--- src/rtl/product_accumulator.sv ---
// product_accumulator: sums COUNT consecutive products into a block total
// and presents it on a registered valid/ready slot. Optional clamping via PRODUCT_ACCUMULATOR_SAT_EN.
module product_accumulator #(
    parameter int PROD_W = 8,
    parameter int ACC_W  = 16,
    parameter int COUNT  = 4
) (
    input  logic              clk,
    input  logic              rst,
    input  logic              in_valid,
    input  logic [PROD_W-1:0] in_product,
    input  logic              clear,
    output logic              out_valid,
    input  logic              out_ready,
    output logic [ACC_W-1:0]  out_sum,
    output logic              out_sat,
    output logic              overrun
);

    localparam int CNT_W = (COUNT > 2) ? $clog2(COUNT) : 1;
    localparam logic [CNT_W-1:0] CNT_LAST = CNT_W'(COUNT - 1);

    logic [ACC_W-1:0] acc_q, acc_d;
    logic [CNT_W-1:0] cnt_q, cnt_d;
    logic [ACC_W-1:0] sum_q, sum_d;
    logic             sat_q, sat_d;
    logic             vld_q, vld_d;
    logic             ovr_q, ovr_d;
    logic             pend_q, pend_d;

    logic [ACC_W-1:0] prod_ext;
    logic [ACC_W-1:0] add_res;
    logic             clip;
    logic             last;
    logic             slot_free;

    assign prod_ext  = ACC_W'(in_product);
    assign last      = (cnt_q == CNT_LAST);
    assign slot_free = !vld_q || out_ready;

`ifdef PRODUCT_ACCUMULATOR_SAT_EN
    logic [ACC_W:0] sum_w;

    // Widened add; the carry out marks a clamp to all-ones
    always_comb begin
        sum_w   = {1'b0, acc_q} + {1'b0, prod_ext};
        clip    = sum_w[ACC_W];
        add_res = clip ? {ACC_W{1'b1}} : sum_w[ACC_W-1:0];
    end
`else
    // Plain modulo-2^ACC_W add; no clamp ever reported
    always_comb begin
        add_res = acc_q + prod_ext;
        clip    = 1'b0;
    end
`endif

    // Next-state: clear beats in_valid, transfer frees the slot
    always_comb begin
        acc_d  = acc_q;
        cnt_d  = cnt_q;
        sum_d  = sum_q;
        sat_d  = sat_q;
        vld_d  = vld_q && !out_ready;
        ovr_d  = ovr_q;
        pend_d = pend_q;
        if (clear) begin
            acc_d  = '0;
            cnt_d  = '0;
            pend_d = 1'b0;
        end else if (in_valid) begin
            if (last) begin
                acc_d  = '0;
                cnt_d  = '0;
                pend_d = 1'b0;
                if (slot_free) begin
                    sum_d = add_res;
                    sat_d = pend_q || clip;
                    vld_d = 1'b1;
                end else begin
                    ovr_d = 1'b1;
                end
            end else begin
                acc_d  = add_res;
                cnt_d  = cnt_q + CNT_W'(1);
                pend_d = pend_q || clip;
            end
        end
    end

    // State registers with synchronous reset
    always_ff @(posedge clk) begin
        if (rst) begin
            acc_q  <= '0;
            cnt_q  <= '0;
            sum_q  <= '0;
            sat_q  <= 1'b0;
            vld_q  <= 1'b0;
            ovr_q  <= 1'b0;
            pend_q <= 1'b0;
        end else begin
            acc_q  <= acc_d;
            cnt_q  <= cnt_d;
            sum_q  <= sum_d;
            sat_q  <= sat_d;
            vld_q  <= vld_d;
            ovr_q  <= ovr_d;
            pend_q <= pend_d;
        end
    end

    assign out_valid = vld_q;
    assign out_sum   = sum_q;
    assign overrun   = ovr_q;
`ifdef PRODUCT_ACCUMULATOR_SAT_EN
    assign out_sat   = sat_q;
`else
    assign out_sat   = 1'b0;
`endif

endmodule

--- config.mk ---
export PLATFORM = asap7
export DESIGN_NAME = product_accumulator
export DESIGN_NICKNAME = d
export VERILOG_FILES = /design/src/rtl/product_accumulator.sv
export SDC_FILE = /design/constraint.sdc
export NUM_CORES = 1
export LEC_CHECK = 0
export BUFFER_PORTS_ARGS = -buffer_cell BUFx2_ASAP7_75t_R
export CORE_MARGIN = 2.5
export CORE_UTILIZATION = 50
export CORNER = TC
export CTS_BUF_LIST = BUFx4_ASAP7_75t_R BUFx8_ASAP7_75t_R
export CTS_CLUSTER_DIAMETER = 30
export DETAILED_ROUTE_END_ITERATION = 6
export PLACE_DENSITY = 0.72
export SYNTH_ARGS = -nofsm -noshare
export SYNTH_HDL_FRONTEND = slang
export SYNTH_SLANG_ARGS = --single-unit
export TNS_END_PERCENT = 5
--- constraint.sdc ---
# times in ps, capacitances in fF
create_clock -name clk -period 610 [get_ports clk]
set_input_delay 61 -clock clk [delete_from_list [all_inputs] [get_ports clk]]
set_output_delay 61 -clock clk [all_outputs]
set_load 2 [all_outputs]
==> summary.md, run 1 <==
| Metric | Value |
|---|---|
| Outcome | `complete, no violations` |
| Distinct cell type count after synthesis | `39` |
| Row count | `29` |
| Final Setup Violations | `0` |
| Vias/cell | `roughly 6.4` |
| CP Max Fanout | `6` |
| Final period utilization | `58.7%` |
| Most common cell after layout, fill and taps aside | `INVx1` |
| CTS Root Cell | `BUFx4` |
| First-pass GRT wire length | `just under 1 mm` |
| Wl on M2 | `about 270 um` |
| Register bit total from synthesis | `36` |
| Syn avg cell area | `0.122 um2` |
| Core area | `63.0 um2` |
| Routed M4 length | `just over 60 um` |
| Die Y | `13.1 um` |
| Layout Skew | `~3.0 ps` |
| Power density cells | `4270 nW/um2` |
| Share of the yosys chip area belonging to registers | `roughly 32%` |
| Hold Crit Class | `input port to flip-flop` |
| Clock H-tree levels | `2` |
| Most frequent cells in the layout | `42 x INVx1, 36 x DFFHQNx1, 30 x BUFx2` |
| R2r worst-path depth | `10` |
| Max Freq | `2790 MHz` |
| Layout area overhead | `11.4%` |
| Die width | `13.1 um` |
| RSZ-0062 raised after global routing | `false` |
| Clock sink count | `36` |
| Min cycle time layout | `358 ps` |
| Crit path capture type | `flip-flop` |
| Drt pass-1 iters | `2` |
| I/O pin cnt | `32` |
| Actual slew at the worst max-slew pin | `~120 ps` |
| Post-route ant nets | `0` |
| Fin cells | `355` |
| Dpl cells | `between 300 and 400` |
| Cells after Synth | `269` |
| Worst Path Arrival | `401 ps` |
| CTS tree | `built` |
| Required time of the critical path | `between 600 and 700 ps` |
| WL per Instance | `about 1.7 um` |
| RR Startpoint | `acc_q[0]` |
| CTS clk-pin slew, worst paths | `approximately 24 ps` |
| Gr usage total | `4.44%` |
| Total of max-cap violations | `0` |
| Num CTS Buffers | `5` |
| Hold Crit Depth | `3` |
| Hold Buf Count CTS | `0` |
| R2R setup slack | `252 ps` |
| Filler instances | `between 300 and 400` |
| Worst R2R End | `out_sum[12]` |
| Slew Limit Fails | `0` |
| Initial drt markers | `57` |
| Final Hold Vio Count | `0` |
| Hold EP | `overrun` |
| Overflow after GRT | `0` |
| Synth Net Count | `283` |
| Largest net degree at the start of global routing | `20` |
| Worst skew pair latency | `around 56 ps` |
| CP Class | `flip-flop to flip-flop` |
| Max-slew headroom | `approximately 61%` |
| M3 wire length | `257 um` |
| Share of cells above drive strength 1 | `a little over a third` |
| Hold wc startpoint | `out_ready` |
| Peak VDD IR | `about 1.3 mV` |
| Post-Route WL | `608 um` |
| Leak | `33.0 nW` |
| Die area | `171 um2` |
| Vias | `about 2300` |
| Post-CTS Resized | `0` |
| Final WS setup | `between 200 and 300 ps` |
| DR DRC count | `0` |
| Sequential cell area | `10.5 um2` |
| Initial core utilization | `51.9%` |
| GPL Wtd Cong | `roughly 0.53` |
| Total negative slack | `0 ps` |
| Post-Syn Area | `32.7 um2` |
| Synth Warn # | `1` |
| Crit path launch type | `flip-flop` |
| Ant. Diodes | `0` |
| Nets | `310` |
| Post-CTS repair timing setup buffer count | `0` |
| Max Root-Sink Buffers | `2` |
| Port Buffers | `30` |
| Post-DP HPWL | `489 um` |
| Area occupied by multi-input gates | `between 15 and 20 um2` |
| Number of global-route vias before repair | `2076` |
| Pre-CTS setup slack | `250 ps` |
==> per-layer routing <==
layer	global-route usage (%)	part of all wire [%]
M2	10.6	44
M3	7.79	42
M5	1.20	3.0
M4	2.12	10
M7	0	0
M6	0	0
==> synth_stat cells, drive strengths merged <==
master  count  share of area (%)
OA21       12                3.7
AO31        1               0.71
AND3       11                2.9
XOR2        3                1.5
AOI21       8                2.9
NAND3       2               0.98
OAI22       5                2.2
AO22        1               0.40
OR3        18                4.9
XNOR2      15                7.4
OR4         5                1.6
OAI21       8                2.9
BUF        10                2.7
OA211       8                2.9
AND4        4                1.2
AOI211      1               0.53
OR2         4                1.1
DFFHQN     36                 32
OA22        1               0.45
FA          1               0.62
AND5        1               0.36
AO32        4                1.4
OA222       1               0.53
TIELO       1               0.13
AO21       13                3.5
INV        43                5.8
MAJ         3                1.2
AND2       18                5.0
AO221       1               0.45
NOR2       11                2.9
NAND2      19                5.1
==> kinds of logic after synthesis <==
family	after synthesis	share of synthesized area, %
compound gates	64	22.5
buf+inv	53	8.51
simple gates	93	26.0
flops	36	32.1
xor+xnor	18	8.87
other cells	1	0.134
fa+ha+maj	4	1.87
==> flip-flops by register name, summed over array words and instances, names as in the netlist <==
register / flops
out_sum: 16
acc_q: 16
cnt_q: 2
out_valid: 1
overrun: 1
==> metrics by stage <==
step           power (mW)  area, um2  util (%)  hold slack (ps)
6_report            0.156       36.5      57.9             32.6
5_1_grt             0.161       36.5      57.9             31.5
3_5_place_dp        0.116       35.7      56.7             54.9
2_1_floorplan       0.111       32.7         -             51.9
4_1_cts             0.156       36.5      57.9             30.9
3_3_place_gp        0.116       35.7      56.7             53.5
==> worst max-delay path by stage <==
stage | from | to | cells after the start
6_report | acc_q[0] | out_sum[12] | 10
5_1_grt | acc_q[0] | out_sum[13] | 10
4_1_cts | acc_q[0] | out_sum[13] | 10
3_5_place_dp | in_product[0] | out_sum[13] | 10
3_3_place_gp | in_product[0] | out_sum[13] | 10
2_1_floorplan | acc_q[0] | out_sum[12] | 10
==> layout make-up <==
cell class	instances	area share, %
multi-input cells	179	53.2
clock buffers	5	1.40
inverters	43	5.24
well taps	58	4.64
tie cells	1	0.120
repair buffers	30	6.00
flip-flops and latches	36	28.8
clock inverters	3	0.600
==> power breakdown <==
group | switching [mW] | internal, mW | leakage (nW) | total (mW)
combinational | 0.0188 | 0.0182 | 24.3 | 0.0370
sequential | 0.00347 | 0.0726 | 7.91 | 0.0761
clock | 0.0258 | 0.0167 | 0.827 | 0.0426
==> critical path, cell delays in order, from the launching register on <==
cell,delay (ps)
DFFHQNx1,66
INVx1,18
AND2x2,24
FAx1,22
INVx1,16
MAJx2,25
MAJx3,33
AOI21x1,26
OR3x2,50
OR4x1,44
NAND3x1,17
Note: power is estimated with default switching activity, not from simulation.
==> inputs of run 2 (changes only) <==
clock period = 375 ps   (was 610 ps; I/O delays follow)
==> run 2 against run 1 <==
Clock-buffer cell count stayed put; critical path depth unchanged; die area is the same; combinational power rose by 65%; global-route usage about the same.
==> summary.md, run 2 (synthesis gave the netlist of run 1 again) <==
| Metric | Value |
|---|---|
| Post-Route WL | `a little over 600 um` |
| Worst skew pair latency | `56 ps` |
| Pwr Total | `0.254 mW` |
| Final Setup Violations | `0` |
| Row count | `29` |
| Die width | `13.1 um` |
| CP Class | `flip-flop to flip-flop` |
| Crit path capture type | `flip-flop` |
| Post-DP HPWL | `495 um` |
| CTS tree | `built` |
| WL per Instance | `1.72 um` |
| Max Root-Sink Buffers | `2` |
| Num CTS Buffers | `5` |
| Crit path launch type | `flip-flop` |
| CP delay by family, top | `adder cells` |
| CP Max Fanout | `7` |
| Hold WS | `8.30 ps` |
| Final WS setup | `18.5 ps` |
| Peak VDD IR | `2.11 mV` |
| Max-slew headroom | `72.7%` |
| Drt pass-1 iters | `3` |
| Port Buffers | `30` |
| Share of cells above drive strength 1 | `36.4%` |
| Vias/cell | `between 6 and 7` |
| GPL Wtd Cong | `0.529` |
| CP peak stage delay | `approximately 67 ps` |
| Number of global-route vias before repair | `2144` |
| Clock sink count | `36` |
| Die Y | `approximately 13 um` |
| CTS clk-pin slew, worst paths | `25 ps` |
| Most frequent cells in the layout | `42 x INVx1, 36 x DFFHQNx1, 30 x BUFx2` |
| Post-layout util | `58.6%` |
| Min cycle time layout | `356 ps` |
| Final period utilization | `a little over nine tenths` |
| Pre-CTS setup slack | `21.7 ps` |
| Most common cell after layout, fill and taps aside | `INVx1` |
| Slew Limit Fails | `0` |
| Post-CTS repair timing setup buffer count | `0` |
| Slowest cell on the critical path | `DFFHQNx1` |
| Hold Crit Class | `input port to flip-flop` |
| Outcome | `complete, no violations` |
| Post-route ant nets | `0` |
| Actual slew at the worst max-slew pin | `87.2 ps` |
| Total of max-cap violations | `0` |
| CP bufs+invs | `2` |
| Die area | `171 um2` |
| Nets | `approximately 320` |
| Core area | `~63 um2` |
| CTS Root Cell | `BUFx4` |
| Final Hold Vio Count | `0` |
| Vias | `~2300` |
| Required time of the critical path | `419 ps` |
| Initial drt markers | `~50` |
| Clock H-tree levels | `2` |
| Max Freq | `2810 MHz` |
| Worst Path Arrival | `401 ps` |
| CP Cell Sequence | `INVx1 -> AND2x2 -> FAx1 -> INVx1 -> MAJx2 -> MAJx3 -> AO21x1 -> NAND2x1 -> AND3x1 -> AO32x1` |
| RSZ-0062 raised after global routing | `false` |
| Layout Skew | `~4 ps` |
| Power density cells | `around 7000 nW/um2` |
| Most Frequent Cell on Critical Path | `INVx1` |
| Gr usage total | `about 4.5%` |
| Leak | `33.8 nW` |
| Total negative slack | `0 ps` |
| Layout area overhead | `12.7%` |
| Hold Buf Count CTS | `0` |
| DR DRC count | `0` |
| Initial core utilization | `51.9%` |
| First-pass GRT wire length | `1.00 mm` |
| Overflow after GRT | `0` |
| Largest net degree at the start of global routing | `17` |
| Post-CTS Resized | `0` |
| Ant. Diodes | `0` |
| I/O pin cnt | `32` |
-- run 2: worst register-to-register path: stages (launching register included) --
cell and delay, ps:
DFFHQNx1 67, INVx1 17, AND2x2 25, FAx1 28, INVx1 16, MAJx2 30
MAJx3 38, AO21x1 41, NAND2x1 32, AND3x1 27, AO32x1 24
-- run 2: where the power goes --
part | switching [mW] | internal [mW]
combinational | 0.0310 | 0.0302
sequential | 0.00533 | 0.118
clock | 0.0418 | 0.0272
-- run 2: path summary, 6_finish.rpt --
path | to | cells past startpoint | slack (ps) | from
setup / recovery | out_sum[13] | 10 | 19 | acc_q[0]
hold / removal | overrun | 3 | 8 | out_ready
setup reg to reg | out_sum[13] | 10 | 19 | acc_q[0]
hold reg to reg | overrun | 1 | 54 | overrun
-- run 2: layout make-up --
class | instances | area (um2)
Clock buffer | 5 | 0.510
Inverter | 43 | 1.91
Sequential cell | 36 | 10.5
Tap cell | 58 | 1.69
Multi-Input combinational cell | 179 | 19.4
Fill cell | 382 | 26.1
Timing Repair Buffer | 35 | 2.62
Clock inverter | 3 | 0.219
Tie cell | 1 | 0.0437
-- run 2: metrics by stage --
step           instances  instance area (um2)
6_report             360                 36.9
3_3_place_gp         352                 36.2
5_1_grt              360                 36.9
3_5_place_dp         352                 36.2
4_1_cts              360                 36.9
2_1_floorplan        269                 32.7
-- run 2: metal layers --
metal / vias up / GRT usage [%] / wire length, um
M1: 960 / - / -
M2: 1229 / 10.7 / 270
M3: 96 / 8.40 / 278
M4: 14 / 1.56 / 56
M5: 0 / 0.987 / 14
M6: 0 / 0 / 0
M7: - / 0 / 0
